==> src/rtl/level_processor.sv <==
// Level processor: samples level_raw on each clk_1kHz rise, converts it to BCD and flags GOET/LOET; ALARM_FILTER_EN adds consecutive-sample alarm qualification.
// Latency: outputs and the sample_done pulse appear 11 clk_100MHz cycles after the cycle in which the rising edge is detected.
// Backpressure: none; rising edges that arrive while a conversion is in flight are dropped, not queued.
module level_processor #(
  parameter logic [9:0]  HIGH_LIMIT  = 10'd800,
  parameter logic [9:0]  LOW_LIMIT   = 10'd200,
  parameter int unsigned ALARM_COUNT = 4
) (
  input  logic       clk_100MHz,
  input  logic       reset_n,
  input  logic       clk_1kHz,
  input  logic [9:0] level_raw,
  output logic [3:0] data_h,
  output logic [3:0] data_t,
  output logic [3:0] data_u,
  output logic       input_error,
  output logic       GOET,
  output logic       LOET,
  output logic       sample_done
);

  if (LOW_LIMIT >= HIGH_LIMIT) begin : g_bad_limits
    $error("level_processor: LOW_LIMIT must be below HIGH_LIMIT");
  end
  if (HIGH_LIMIT > 10'd999) begin : g_bad_high
    $error("level_processor: HIGH_LIMIT must be in 0..999");
  end
  if (ALARM_COUNT < 1 || ALARM_COUNT > 15) begin : g_bad_count
    $error("level_processor: ALARM_COUNT must be in 1..15");
  end

  typedef enum logic [1:0] {IDLE, CONVERT, UPDATE} state_t;

  state_t      state;
  logic        clk_1khz_q;
  logic        sample_edge;
  logic [9:0]  shadow;
  logic [9:0]  shift_reg;
  logic [11:0] bcd;
  logic [11:0] bcd_next;
  logic [3:0]  bit_cnt;
  logic        is_err;
  logic        hi_qual;
  logic        lo_qual;
  logic        goet_next;
  logic        loet_next;

`ifdef ALARM_FILTER_EN
  localparam logic [3:0] ALARM_CNT = 4'(ALARM_COUNT);
  logic [3:0] hi_cnt;
  logic [3:0] lo_cnt;
  logic [3:0] hi_cnt_next;
  logic [3:0] lo_cnt_next;
`endif

  // One double-dabble step: correct every digit that would overflow past 9, then shift in the next binary bit.
  function automatic logic [11:0] bcd_step(input logic [11:0] b, input logic bit_in);
    logic [11:0] a;
    a = b;
    for (int i = 0; i < 3; i++) begin
      if (a[4*i +: 4] >= 4'd5) a[4*i +: 4] = a[4*i +: 4] + 4'd3;
    end
    return {a[10:0], bit_in};
  endfunction

  always_comb begin
    sample_edge = clk_1kHz && !clk_1khz_q;
    bcd_next    = bcd_step(bcd, shift_reg[9]);
    is_err      = (shadow > 10'd999);
    hi_qual     = !is_err && (shadow >= HIGH_LIMIT);
    lo_qual     = !is_err && (shadow <= LOW_LIMIT);
`ifdef ALARM_FILTER_EN
    hi_cnt_next = '0;
    lo_cnt_next = '0;
    if (hi_qual) hi_cnt_next = (hi_cnt >= ALARM_CNT) ? ALARM_CNT : hi_cnt + 4'd1;
    if (lo_qual) lo_cnt_next = (lo_cnt >= ALARM_CNT) ? ALARM_CNT : lo_cnt + 4'd1;
    goet_next = (hi_cnt_next == ALARM_CNT);
    loet_next = (lo_cnt_next == ALARM_CNT);
`else
    goet_next = hi_qual;
    loet_next = lo_qual;
`endif
  end

  always_ff @(posedge clk_100MHz or negedge reset_n) begin
    if (!reset_n) begin
      state       <= IDLE;
      clk_1khz_q  <= 1'b1;
      shadow      <= '0;
      shift_reg   <= '0;
      bcd         <= '0;
      bit_cnt     <= '0;
      data_h      <= '0;
      data_t      <= '0;
      data_u      <= '0;
      input_error <= 1'b0;
      GOET        <= 1'b0;
      LOET        <= 1'b0;
      sample_done <= 1'b0;
`ifdef ALARM_FILTER_EN
      hi_cnt      <= '0;
      lo_cnt      <= '0;
`endif
    end else begin
      clk_1khz_q  <= clk_1kHz;
      sample_done <= 1'b0;
      case (state)
        IDLE: begin
          if (sample_edge) begin
            shadow    <= level_raw;
            shift_reg <= level_raw;
            bcd       <= '0;
            bit_cnt   <= '0;
            state     <= CONVERT;
          end
        end
        CONVERT: begin
          bcd       <= bcd_next;
          shift_reg <= {shift_reg[8:0], 1'b0};
          bit_cnt   <= bit_cnt + 4'd1;
          // The last shift lands straight in the outputs so they are visible for the whole UPDATE cycle.
          if (bit_cnt == 4'd9) begin
            state       <= UPDATE;
            sample_done <= 1'b1;
            input_error <= is_err;
            GOET        <= goet_next;
            LOET        <= loet_next;
            if (!is_err) begin
              data_h <= bcd_next[11:8];
              data_t <= bcd_next[7:4];
              data_u <= bcd_next[3:0];
            end
`ifdef ALARM_FILTER_EN
            hi_cnt <= hi_cnt_next;
            lo_cnt <= lo_cnt_next;
`endif
          end
        end
        UPDATE:  state <= IDLE;
        default: state <= IDLE;
      endcase
    end
  end

endmodule

==> config.mk <==
export PLATFORM = ihp-sg13g2
export DESIGN_NAME = level_processor
export DESIGN_NICKNAME = d
export VERILOG_FILES = /design/src/rtl/level_processor.sv
export SDC_FILE = /design/constraint.sdc
export NUM_CORES = 1
export LEC_CHECK = 0
export BUFFER_PORTS_ARGS = -buffer_cell sg13g2_buf_1
export CAP_MARGIN = 20
export CORE_MARGIN = 20
export CORE_UTILIZATION = 52
export DETAILED_ROUTE_END_ITERATION = 6
export GPL_TIMING_DRIVEN = 0
export PLACE_DENSITY_LB_ADDON = 0.15
export SYNTH_ARGS = -nofsm -noshare
export SYNTH_HDL_FRONTEND = slang
export SYNTH_SLANG_ARGS = --single-unit
==> constraint.sdc <==
create_clock -name clk_100MHz -period 1.3 [get_ports clk_100MHz]
set_clock_uncertainty 0.2 [all_clocks]
set_input_delay 0 -clock clk_100MHz [delete_from_list [all_inputs] [get_ports clk_100MHz]]
set_output_delay 0 -clock clk_100MHz [all_outputs]
set_load 0.05 [all_outputs]
==> ihp-sg13g2_excerpts/config.mk <==
# From ihp-sg13g2/config.mk (excerpt)
# The design's config.mk overrides what is set with ?=.
export DONT_USE_CELLS += \
sg13g2_lgcp_1 \
sg13g2_sighold \
sg13g2_slgcp_1 \
sg13g2_dfrbp_2
export MIN_ROUTING_LAYER    ?= Metal2
export MAX_ROUTING_LAYER    ?= Metal5
==> ihp-sg13g2_excerpts/tech.lef <==
# From ihp-sg13g2/lef/sg13g2_tech.lef (excerpt)
LAYER Metal2
  TYPE ROUTING ;
  DIRECTION VERTICAL ;
  PITCH 0.48 ;
  WIDTH 0.20 ;
END Metal2
LAYER Metal3
  TYPE ROUTING ;
  DIRECTION HORIZONTAL ;
  PITCH 0.42 ;
  WIDTH 0.20 ;
END Metal3
LAYER Metal4
  TYPE ROUTING ;
  DIRECTION VERTICAL ;
  PITCH 0.48 ;
  WIDTH 0.20 ;
END Metal4
LAYER Metal5
  TYPE ROUTING ;
  DIRECTION HORIZONTAL ;
  PITCH 0.42 ;
  WIDTH 0.20 ;
END Metal5
# From ihp-sg13g2/lef/sg13g2_stdcell.lef (excerpt)
SITE CoreSite
  CLASS CORE ;
  SIZE 0.48 BY 3.78 ;
END CoreSite
==> ihp-sg13g2_excerpts/setRC.tcl <==
# From ihp-sg13g2/setRC.tcl (excerpt)
# Resistance in kohm and capacitance in pF, per um of wire. Final timing uses extracted values instead.
set_layer_rc -layer Metal2 -resistance 2.53519E-03 -capacitance 1.69121E-04
set_layer_rc -layer Metal3 -resistance 1.54329E-03 -capacitance 1.82832E-04
set_layer_rc -layer Metal4 -resistance 6.31424E-04 -capacitance 1.66454E-04
set_layer_rc -layer Metal5 -resistance 6.84051E-04 -capacitance 8.57431E-05
set_wire_rc -signal -resistance 2.07259E-03 -capacitance 1.73072E-04
set_wire_rc -clock -resistance 2.48603E-03 -capacitance 1.44812E-04
==> ihp-sg13g2_excerpts/cells.lib <==
/* Excerpt of the cell library that the flow read, with its values unchanged. It holds, for a
   selection of cell families, the type with the most total area after synthesis of the first run.
   It also covers part of the worst setup path after layout of the first run. Delay tables are given
   for some arcs of that path. Everything else is left out. */
/* ihp-sg13g2/lib/sg13g2_stdcell_typ_1p20V_25C.lib */
library (sg13g2_stdcell_typ_1p20V_25C) {
  delay_model : table_lookup;
  capacitive_load_unit (1,pf);
  leakage_power_unit : "1pW";
  time_unit : "1ns";
  voltage_unit : "1V";
  nom_temperature : 25;
  nom_voltage : 1.2;
  operating_conditions (sg13g2_stdcell_typ_1p20V_25C) {
    process : 1;
    temperature : 25;
    voltage : 1.2;
  }
  lu_table_template (TIMING_DELAY_7x7ds1) {
    variable_1 : input_net_transition;
    variable_2 : total_output_net_capacitance;
  }
  cell (sg13g2_a22oi_1) {
    area : 10.8486;
    cell_leakage_power : 138.865;
    pin (Y) {
      direction : "output";
      function : "!((A1*A2)+(B1*B2))";
    }
    pin (A1) {
      direction : "input";
      capacitance : 0.00310361;
    }
    pin (A2) {
      direction : "input";
      capacitance : 0.00309569;
    }
    pin (B1) {
      direction : "input";
      capacitance : 0.00303787;
    }
    pin (B2) {
      direction : "input";
      capacitance : 0.00301539;
    }
  }
  cell (sg13g2_and2_2) {
    area : 10.8864;
    pin (X) {
      direction : "output";
      function : "(A*B)";
      timing () {
        related_pin : "B";
        timing_sense : positive_unate;
        timing_type : combinational;
        cell_rise (TIMING_DELAY_7x7ds1) {
          index_1 ("0.0186, 0.0966, 0.174, 0.3294, 0.6408, 1.263, 2.5074");
          index_2 ("0.001, 0.0468, 0.078, 0.1296, 0.216, 0.36, 0.6");
          values ( \
            "0.0863817, 0.164218, 0.208246, 0.280281, 0.400073, 0.599395, 0.931629", \
            "0.119986, 0.198528, 0.24261, 0.314469, 0.434329, 0.633674, 0.965843", \
            "0.144608, 0.224905, 0.269037, 0.341002, 0.460875, 0.660283, 0.993076", \
            "0.181627, 0.265615, 0.309697, 0.381248, 0.500942, 0.700111, 1.03208", \
            "0.235511, 0.327055, 0.370792, 0.442369, 0.561368, 0.760781, 1.09274", \
            "0.307934, 0.414085, 0.460001, 0.531162, 0.650285, 0.849322, 1.18049", \
            "0.403586, 0.532255, 0.582371, 0.656539, 0.775702, 0.97391, 1.30546" \
          );
        }
      }
    }
    pin (A) {
      direction : "input";
      capacitance : 0.00253864;
    }
    pin (B) {
      direction : "input";
      capacitance : 0.00255322;
    }
  }
  cell (sg13g2_dfrbpq_1) {
    area : 48.9888;
    cell_leakage_power : 510.516;
    pin (Q) {
      direction : "output";
      function : "IQ";
    }
    pin (CLK) {
      direction : "input";
      capacitance : 0.00276968;
    }
    pin (D) {
      direction : "input";
      capacitance : 0.00141962;
    }
    pin (RESET_B) {
      direction : "input";
      capacitance : 0.00508666;
    }
    ff (IQ,IQN) {
      clear : "RESET_B'";
      clocked_on : "CLK";
      next_state : "D";
    }
  }
  cell (sg13g2_dfrbpq_2) {
    area : 50.8032;
    pin (Q) {
      direction : "output";
      function : "IQ";
      timing () {
        related_pin : "CLK";
        timing_sense : non_unate;
        timing_type : rising_edge;
        cell_fall (TIMING_DELAY_7x7ds1) {
          index_1 ("0.0186, 0.0966, 0.174, 0.3294, 0.6408, 1.263, 2.5074");
          index_2 ("0.001, 0.0468, 0.078, 0.1296, 0.216, 0.36, 0.6");
          values ( \
            "0.166796, 0.229169, 0.264228, 0.321604, 0.417295, 0.576601, 0.841756", \
            "0.204373, 0.266674, 0.301771, 0.359087, 0.454836, 0.614001, 0.879566", \
            "0.229688, 0.291984, 0.327085, 0.384473, 0.480137, 0.639458, 0.904642", \
            "0.266348, 0.328652, 0.363775, 0.42114, 0.516847, 0.676008, 0.941281", \
            "0.317347, 0.379652, 0.414753, 0.472102, 0.567793, 0.727, 0.992259", \
            "0.386113, 0.448498, 0.483598, 0.540978, 0.636648, 0.795895, 1.06114", \
            "0.47277, 0.535037, 0.570129, 0.627507, 0.723248, 0.882508, 1.14765" \
          );
        }
      }
    }
    pin (CLK) {
      direction : "input";
      capacitance : 0.00277906;
    }
    pin (D) {
      direction : "input";
      capacitance : 0.00142328;
    }
    pin (RESET_B) {
      direction : "input";
      capacitance : 0.00513072;
    }
    ff (IQ,IQN) {
      clear : "RESET_B'";
      clocked_on : "CLK";
      next_state : "D";
    }
  }
  cell (sg13g2_mux2_1) {
    area : 18.144;
    cell_leakage_power : 246.339;
    pin (X) {
      direction : "output";
      function : "(!S*A0)+(S*A1)";
    }
    pin (A0) {
      direction : "input";
      capacitance : 0.00278055;
    }
    pin (A1) {
      direction : "input";
      capacitance : 0.00288461;
    }
    pin (S) {
      direction : "input";
      capacitance : 0.00505031;
    }
  }
  cell (sg13g2_nor4_2) {
    area : 21.7728;
    pin (Y) {
      direction : "output";
      function : "!(A+B+C+D)";
      timing () {
        related_pin : "C";
        timing_sense : negative_unate;
        timing_type : combinational;
        cell_rise (TIMING_DELAY_7x7ds1) {
          index_1 ("0.0186, 0.0966, 0.174, 0.3294, 0.6408, 1.263, 2.5074");
          index_2 ("0.001, 0.0468, 0.078, 0.1296, 0.216, 0.36, 0.6");
          values ( \
            "0.0914896, 0.366506, 0.550948, 0.855455, 1.36546, 2.2153, 3.6316", \
            "0.115165, 0.392629, 0.577629, 0.883228, 1.39341, 2.24354, 3.6603", \
            "0.13108, 0.416917, 0.602156, 0.908036, 1.41844, 2.26848, 3.6865", \
            "0.153907, 0.466131, 0.653109, 0.959166, 1.47017, 2.32141, 3.73868", \
            "0.184139, 0.555214, 0.753106, 1.06475, 1.57717, 2.42881, 3.84633", \
            "0.230443, 0.693614, 0.92144, 1.25852, 1.78741, 2.64101, 4.05772", \
            "0.308915, 0.898428, 1.17894, 1.57503, 2.16212, 3.05847, 4.48963" \
          );
        }
      }
    }
    pin (A) {
      direction : "input";
      capacitance : 0.00575888;
    }
    pin (B) {
      direction : "input";
      capacitance : 0.00571716;
    }
    pin (C) {
      direction : "input";
      capacitance : 0.00567206;
    }
    pin (D) {
      direction : "input";
      capacitance : 0.00553397;
    }
  }
}
; Word-level counts from Yosys, hierarchy flattened
; Cells that the tools add are included.
[totals]
out_inout_bits = 16
word_cells = 54
input_bits = 13
regBits = 55
[op_classes]
bitwise = 1
n_reduce_logical = 12
order_cmp = 6
n_eq_ne = 4
addsub = 4
mux = 14
[op_table]
columns = cell, n
row1 = $pmux 12 s2, 1
row2 = $pmux 10 s2, 1
row3 = $ge 4x3->1 const B, 3
row4 = $mux 12, 1
row5 = $mux 4, 3
row6 = $ge 10x10->1 const B, 1
row7 = $gt 10x10->1 const B, 1
row8 = $le 10x8->1 const B, 1
row9 = $mux 10, 1
row10 = $add 4x2->4 const B, 2
row11 = $pmux 4 s2, 1
row12 = $reduce_and 2->1, 4
row13 = $add 4x1->4 const B, 1
row14 = $eq 4x4->1 const B, 1
row15 = $mux 2, 2
row16 = $ne 2x2->1 const B, 2
row17 = $pmux 2 s2, 1
row18 = $add 3x2->3 const B, 1
row19 = $logic_and 1x1->1, 3
row20 = $mux 3, 1
row21 = $reduce_and 3->1, 1
row22 = $eq 2x1->1 const B, 1
row23 = $logic_not 1->1, 2
row24 = $logic_not 2->1, 1
row25 = 3 further kinds, 4

; Depth between registers and ports, before layout
; Gate-level depths: netlist of the first run.
[logic_depth]
word_depth = 4
depth_mapped = 6
ltp_nobuf = 4

; Worst setup path before layout of the first run
; OpenSTA, ideal clock, no wires.
[synth_timing]
path_kind = flip-flop to flip-flop
from = register state[1]
to = register data_h[2]
slack_ps = -57
stages_incl_launch_ff = 6
required_time_ps = 977
setup_ps = 123
synth_period_minus_slack_ps = 1357
arrival_time_ps = 1033
n_path_buf = 1
cell_sequence = dfrbpq_1 -> nand2b_2 -> nor4_2 -> and2_2 -> buf_8 -> mux2_1
[synth_via]
elab_chain_len = 2
[synth_rtl]
columns = element, line_no
row1 = start: declaration, 34  ; state_t state;
row2 = start signal: assignment, 87  ; state <= IDLE;
row3 = start signal: assignment, 114  ; state <= CONVERT;
row4 = start signal: assignment, 123  ; state <= UPDATE;
row5 = $eq 2x1->1, 107  ; case (state)
row6 = $reduce_and 3->1 (no line), -
row7 = end signal: assignment, 129  ; data_h <= bcd_next[11:8];
row8 = end: declaration, 13  ; output logic [3:0] data_h,
; Every way passes these cells.
; A chain may end at the register's enable or synchronous reset.

; Final worst setup path of the first run
[layout_timing]
from = register bit_cnt[1]
to = register data_u[1]
[layout_via]
elab_chain_len = 2
[layout_rtl]
columns = element, line_no
row1 = start: declaration, 41  ; logic [3:0] bit_cnt;
row2 = start signal: assignment, 120  ; bit_cnt <= bit_cnt + 4'd1;
row3 = $eq 4x4->1, 122  ; if (bit_cnt == 4'd9) begin
row4 = $reduce_and 3->1 (no line), -
row5 = end signal: assignment, 131  ; data_u <= bcd_next[3:0];
row6 = end: declaration, 15  ; output logic [3:0] data_u,
; Every way passes these cells.

; Cells and area after synthesis of the first run, for the excerpt's cell types
[synth_cells_by_type]
columns = cell, n, total_area_um2
row1 = dfrbpq_1, 55, 2694.4
row2 = mux2_1, 37, 671.3
row3 = a22oi_1, 12, 130.2
row4 = nor4_2, 1, 21.8
row5 = and2_2, 1, 10.9
row6 = types not in the excerpt (20), 108, 996.1
row7 = all cells, 214, 4524.7

; Cell delays on the worst setup path of the routed design of the first run
; Loads are pin plus wire capacitance. Wire resistance can move a delay away from a plain table lookup.
[layout_path_start]
path_kind = flip-flop to flip-flop
launch_clk_at_ns = 0.2325
[layout_arcs]
columns = cell, pins, edges, wire_delay_in_ns, in_slew_ns, fanout, load_pF, cell_delay_ns
row1 = dfrbpq_2, CLK -> Q, rise -> fall, 0.0000, 0.0507, 4, 0.0141, 0.2000
row2 = nand2b_1, A_N -> Y, fall -> fall, 0.0002, 0.0347, 2, 0.0089, 0.1032
row3 = nor4_2, C -> Y, fall -> rise, 0.0000, 0.0664, 2, 0.0126, 0.1758
row4 = and2_2, B -> X, rise -> rise, 0.0003, 0.1633, 2, 0.0134, 0.1629
row5 = buf_8, A -> X, rise -> rise, 0.0001, 0.0471, 2, 0.0322, 0.0818
row6 = buf_16, A -> X, rise -> rise, 0.0004, 0.0298, 8, 0.0632, 0.0730
row7 = mux2_1, S -> X, rise -> fall, 0.0025, 0.0293, 1, 0.0033, 0.1499
[layout_path_end]
arrival_time_ns = 1.1828
required_time_ns = 1.2199
slack_ns = 0.0372

==> results of run 1 <==
## layer usage
layer,vias up,global-route usage (%)
Metal5,-,0
Metal1,941,-
Metal3,16,9.67
Metal2,722,15.6
Metal4,0,0
## placed cells by master, fill, tap and decap left out
master and n:
mux2_2 5, nand2b_2 1, nor4_2 1, buf_4 11, nand2_1 8, and2_1 1
buf_16 1, nor2_2 1, dfrbpq_1 51, inv_1 16, nand2b_1 3, nand4_1 2
a22oi_1 12, buf_8 3, and2_2 1, buf_1 54, nor2b_1 7, or2_2 1
dlygate4sd3_1 11, a21oi_2 1, mux2_1 37, xnor2_1 3, o21ai_1 7, a21o_1 4
a21oi_1 12, buf_2 4, dfrbpq_2 4, or2_1 4, nor4_1 3, nor2_1 14
nor3_2 1, nor2b_2 1, nor3_1 7
## power breakdown
| group | switching [mW] | total [mW] | internal, mW |
|---|---|---|---|
| logic | 1.02 | 1.99 | 0.977 |
| registers | 0.356 | 3.65 | 3.30 |
| clock network | 0.361 | 0.671 | 0.309 |
## worst max-delay path, stage by stage (launching register included)
cell      delay, ns
dfrbpq_2       0.20
nand2b_1       0.10
nor4_2         0.18
and2_2         0.16
buf_8          0.08
buf_16         0.07
mux2_1         0.15
## repair_timing
action	4_1_cts	5_1_grt
hold buffers	11	0
pin swaps	3	2
gates resized for setup	16	4
setup buffers	8	1
hold endpoints to repair	24	0
endpoints found under the setup margin	37	34
## worst min-delay path by stage
stage / start / endpoint / cells after the start
2_1_floorplan: clk_1kHz / clk_1khz_q / 1
3_3_place_gp: clk_1kHz / clk_1khz_q / 2
3_5_place_dp: clk_1kHz / clk_1khz_q / 2
4_1_cts: reset_n / bcd[9] / 3
5_1_grt: reset_n / bcd[9] / 3
6_report: reset_n / bcd[9] / 3
## cells by family after synthesis
family                    Yosys count  share of synthesized area (%)
muxes                              42                           17.0
and+or+nand+nor                    56                           11.1
buffers and inverters              22                           3.29
DFF                                55                           59.5
xor gates and xnor gates            3                          0.962
AOI/OAI and AO/OA                  36                           8.01
## synth_stat cells
| library cell | number |
|---|---|
| a21o_1 | 4 |
| a21oi_1 | 13 |
| a22oi_1 | 12 |
| and2_1 | 1 |
| and2_2 | 1 |
| buf_1 | 6 |
| buf_8 | 1 |
| dfrbpq_1 | 55 |
| inv_1 | 15 |
| mux2_1 | 37 |
| mux2_2 | 5 |
| nand2_1 | 8 |
| nand2b_1 | 3 |
| nand2b_2 | 1 |
| nand4_1 | 2 |
| nor2_1 | 15 |
| nor2b_1 | 8 |
| nor3_1 | 7 |
| nor3_2 | 1 |
| nor4_1 | 3 |
| nor4_2 | 1 |
| o21ai_1 | 7 |
| or2_1 | 4 |
| or2_2 | 1 |
| xnor2_1 | 3 |
## metrics by stage
step	hold WS, ns	power (mW)	instances	setup TNS, ns	util, %
3_3_place_gp	-0.0597	5.45	242	-28.11	58.4
2_1_floorplan	-0.149	5.05	214	-0.0676	-
6_report	0.0630	6.32	292	0	66.3
3_5_place_dp	-0.0525	5.55	258	-8.44	59.9
5_1_grt	0.0770	6.64	292	-0.295	66.3
4_1_cts	0.0574	6.34	293	0	66.2
## final cells by class
cell class / instances / area [sq um] / area share, %
sequential: 55 / 2700 / 50.3
multi-input combinational: 137 / 1690 / 31.6
timing repair buffer: 64 / 655 / 12.2
clock buffer: 15 / 174 / 3.25
inverter: 15 / 81.6 / 1.52
buffer: 5 / 54.4 / 1.01
clock inverter: 1 / 5.44 / 0.101
==> impl_metrics.ini, run 1 <==
[clock_tree]
clkSinkCount = 55
ctsLongestPathBuffers = 2
numCtsBuffers = 9
path_clk_slew_ns = 0.05
cts_root_buf = buf_4
insertion_delay_ns = 0.23
h-tree-depth = 3
cts_tree = built

[worst_setup_path]
cp.required_ns = 1.22
cp-start-kind = register
cp.arrival_ns = 1.18
critPathCaptureType = register
rrSetupSlack_ns = 0.04
cp_max_fo = 8
endpoint = data_u[1]
rr_worst_depth = 6
r2r-start = bit_cnt[1]
startpoint = bit_cnt[1]
r2r-end = data_u[1]
crit_type = register to register

[global_route]
grt_overflow = 0
grt_pass1_wl_mm = 11.9
grt_pass1_vias = 1839
grtUsageTotal_pct = 6.13
grt_max_degree = 9
antenna_found_initial = 0

[synthesis]
synth_cells = 214
postSynthAreaPerCell_sq_um = 21.1
synth.yosys.seq_area_share_pct = 59.5
yosysWarnings = 1
synth_cell_type_count = 25
synth_area_leaders = dfrbpq_1 60%, mux2_1 15%, a22oi_1 2.9%
syn-cell-area_sq_um = 4530
synth_seq_cells = 55
synth_top_cell_by_area = dfrbpq_1
syn_nets = 227
synth_top_area_share_pct = 59.5

[final_layout]
layout-drive-gt1-share_pct = 12.3
largest_reg_flops = 12
nets = 300
num-fill-cells = 390
syn2layout_area_growth_pct = 18.6
diodes = 0
final_cell_area_sq_um = 5370

[power_and_ir_drop]
ir_drop_uv = 9600
p_leak_nw = 203
cellPowerDensity_nw_per_um2 = 1180

[sta]
rsz0062_at_grt = true
drv_slew = 0
period_needed_ns = 1.26
fin_ws_ns = 0.0372
maxSlewHeadroom_pct = 91.0
tightest_slew_ns = 0.226
timing.fmax_mhz = 792
fanout_violations = 0
min_period_over_period_pct = 97.1
hold_violations = 0
setup_viol = 0

[worst_hold_path]
hold_path.class = primary input to async pin

[placed_design]
pre_cts_ws_ns = -0.509
portBuffers = 28
postPlaceCellArea_sq_um = 4850
finalWeightedCongestion = 0.488
hpwl_mm = 5.44

[detailed_routing]
metal2_length_mm = 4.07
dr.first_iter.drc_count = 52
ant_nets = 0
routedWlPerCell_um = 25.5
totalWireLength_mm = 7.46
route.metal4.wl_um = 85
dr_wl_metal3_mm = 3.30
drtPass1Iterations = 4
drc_errors = 0
vias = 1679
top_layer = Metal4
drt-vias-per-instance = 5.75

[floorplan]
die_height_um = 133
die_area_sq_um = 17800
die_w_um = 133
start_util_pct = 55.9
core_sq_um = 8100
num_rows = 23
ios = 29
nWellTaps = 0

[run_status]
outcome = completed

[flow_run]
maxCapViolCount = 0
(Power assumes the default switching activity.)
==> run 2, diff against run 1 <==
CORE_UTILIZATION = 53   (was 52)
CTS_BUF_LIST = sg13g2_buf_8   (was default)
==> run 2 against run 1 <==
  * Total power rose by 4.4%
  * Critical path depth did not move
  * Via count rose by 4.8%
  * Non-clock buffer count rose by 4
  * Sequential power barely moved
  * Die area fell by 1.3%
  * Clock power rose by 38%
  * Largest cell class unchanged
  * Hold slack got worse by 0.034 ns
==> impl_metrics.ini, run 2 (same netlist as run 1, synthesis figures left out) <==
[sta]
fanout_violations = 0
period_needed_ns = 1.27
setup_viol = 0
fin_ws_ns = 0.0309
drv_slew = 0
min_period_over_period_pct = 97.6
tightest_slew_ns = 0.234
timing.fmax_mhz = 788
hold_violations = 0
rsz0062_at_grt = true
maxSlewHeadroom_pct = 90.7

[global_route]
metal3_usage_pct = 9.40
grt_pass1_wl_mm = 11.8
grt_max_degree = 9
grt_overflow = 0
use_metal4_pct = 0
antenna_found_initial = 0
grt_pass1_vias = 1881
grt_busiest_layer = Metal2
grtUsageTotal_pct = 6.08
use_metal2_pct = 15.7

[worst_hold_path]
min_from = clk_1kHz
whs_endpoint = shadow[3]
hold_path.class = primary input to register
min_path_cells = 5

[placed_design]
hpwl_mm = 5.41
finalWeightedCongestion = 0.476
pre_cts_ws_ns = -0.496
portBuffers = 28
postPlaceCellArea_sq_um = 4840

[final_layout]
ff_latch_area_sq_um = 2700
mostFrequentLayoutCell = dfrbpq_1
nets = 304
multi_input_area_sq_um = 1690
syn2layout_area_growth_pct = 21.1
largest_reg_flops = 12
fin_util_pct = 68.4
diodes = 0
final_cell_area_sq_um = 5480
layout-drive-gt1-share_pct = 12.5
final_cell_mix = 51 x dfrbpq_1, 50 x buf_1, 37 x mux2_1
num-fill-cells = 342

[worst_setup_path]
cp_max_fo = 8
rr_worst_depth = 6
crit_type = register to register
cp-start-kind = register
r2r-end = data_h[2]
startpoint = bit_cnt[1]
critPathCaptureType = register
r2r-start = bit_cnt[1]
rrSetupSlack_ns = 0.03
cp.required_ns = 1.15
cp.arrival_ns = 1.12

[flow_run]
maxCapViolCount = 0

[clock_tree]
insertion_delay_ns = 0.17
cts_tree = built
numCtsBuffers = 9
cts_root_buf = buf_8
path_clk_slew_ns = 0.03
ctsLongestPathBuffers = 2
h-tree-depth = 3
clkSinkCount = 55

[power_and_ir_drop]
p_leak_nw = 202
pwr-share-seq_pct = 55.5
intPower_mw = 4.83
cellPowerDensity_nw_per_um2 = 1200
ir_drop_uv = 5370
p_sw_share_pct = 26.8
p_clk_share_pct = 14.1
p_comb_share_pct = 30.5
power.switching_mw = 1.77

[run_status]
outcome = completed

[detailed_routing]
drc_errors = 0
routedWlPerCell_um = 25.3
ant_nets = 0
drtPass1Iterations = 4
totalWireLength_mm = 7.47
dr.first_iter.drc_count = 59
vias = 1759
drt-vias-per-instance = 5.94

[floorplan]
nWellTaps = 0
die_area_sq_um = 17500
ios = 29
core_sq_um = 8010
num_rows = 23
die_height_um = 132
die_w_um = 132
start_util_pct = 56.5
-- run 2: cell types whose count changed in the layout (fill, tap and decap cells not counted), sizes merged --
cell,delta
buf,-3
dlygate4sd3,+1
inv,+6
-- run 2: timing repair --
action | CTS | global route
hold buffers | 12 | 0
gates resized for setup | 15 | 7
hold endpoints to repair | 24 | 0
endpoints found under the setup margin | 39 | 47
pin swaps | 3 | 3
setup buffers | 8 | 5
-- run 2: worst max path at each step --
| stage | endpoint | slack (ns) | cells after the start |
|---|---|---|---|
| final | data_h[2] | 0.03 | 6 |
| after global routing | data_t[1] | -0.02 | 6 |
| after CTS | data_h[2] | -0.01 | 6 |
| after detailed placement | data_t[1] | -0.50 | 6 |
| after global placement | shadow[5] | -0.46 | 1 |
| after floorplan | data_h[2] | -0.008 | 5 |
-- run 2: area by class of cell --
cell class	count	area share [%]
multi-input combinational	137	30.9
clock inverter	7	0.696
clock buffer	9	3.88
timing repair buffer	68	12.7
inverter	15	1.49
sequential	55	49.3
buffer	5	0.994
-- run 2: stage by stage --
stage / TNS [ns] / total power [mW] / cells / hold WS (ns)
after floorplan: -0.0676 / 5.05 / 214 / -0.149
after global placement: -27.75 / 5.45 / 242 / -0.0603
after detailed placement: -8.03 / 5.54 / 257 / -0.0525
after CTS: -0.0553 / 6.58 / 292 / 0.0304
after global routing: -0.0965 / 6.91 / 296 / 0.0508
final: 0 / 6.59 / 296 / 0.0285
-- run 2: per-layer routing --
| layer | part of all wire (%) | wire length [um] |
|---|---|---|
| Metal5 | 0 | 0 |
| Metal2 | 54 | 4010 |
| Metal3 | 45 | 3370 |
| Metal4 | 1.3 | 94 |
-- run 2: critical path: stages (launching register included) --
cell and delay (ns):
dfrbpq_2 0.19, nand2b_1 0.11, nor4_2 0.18, and2_2 0.17, buf_8 0.08, buf_16 0.07, mux2_1 0.15
-- run 2: power groups by stage --
stage	clock [mW]	sequential, mW	combinational, mW
6_report	0.927	3.66	2.01
5_1_grt	0.995	3.73	2.19
4_1_cts	0.948	3.66	1.98
3_5_place_dp	0	3.67	1.87
3_3_place_gp	0	3.66	1.80
2_1_floorplan	0	3.89	1.16
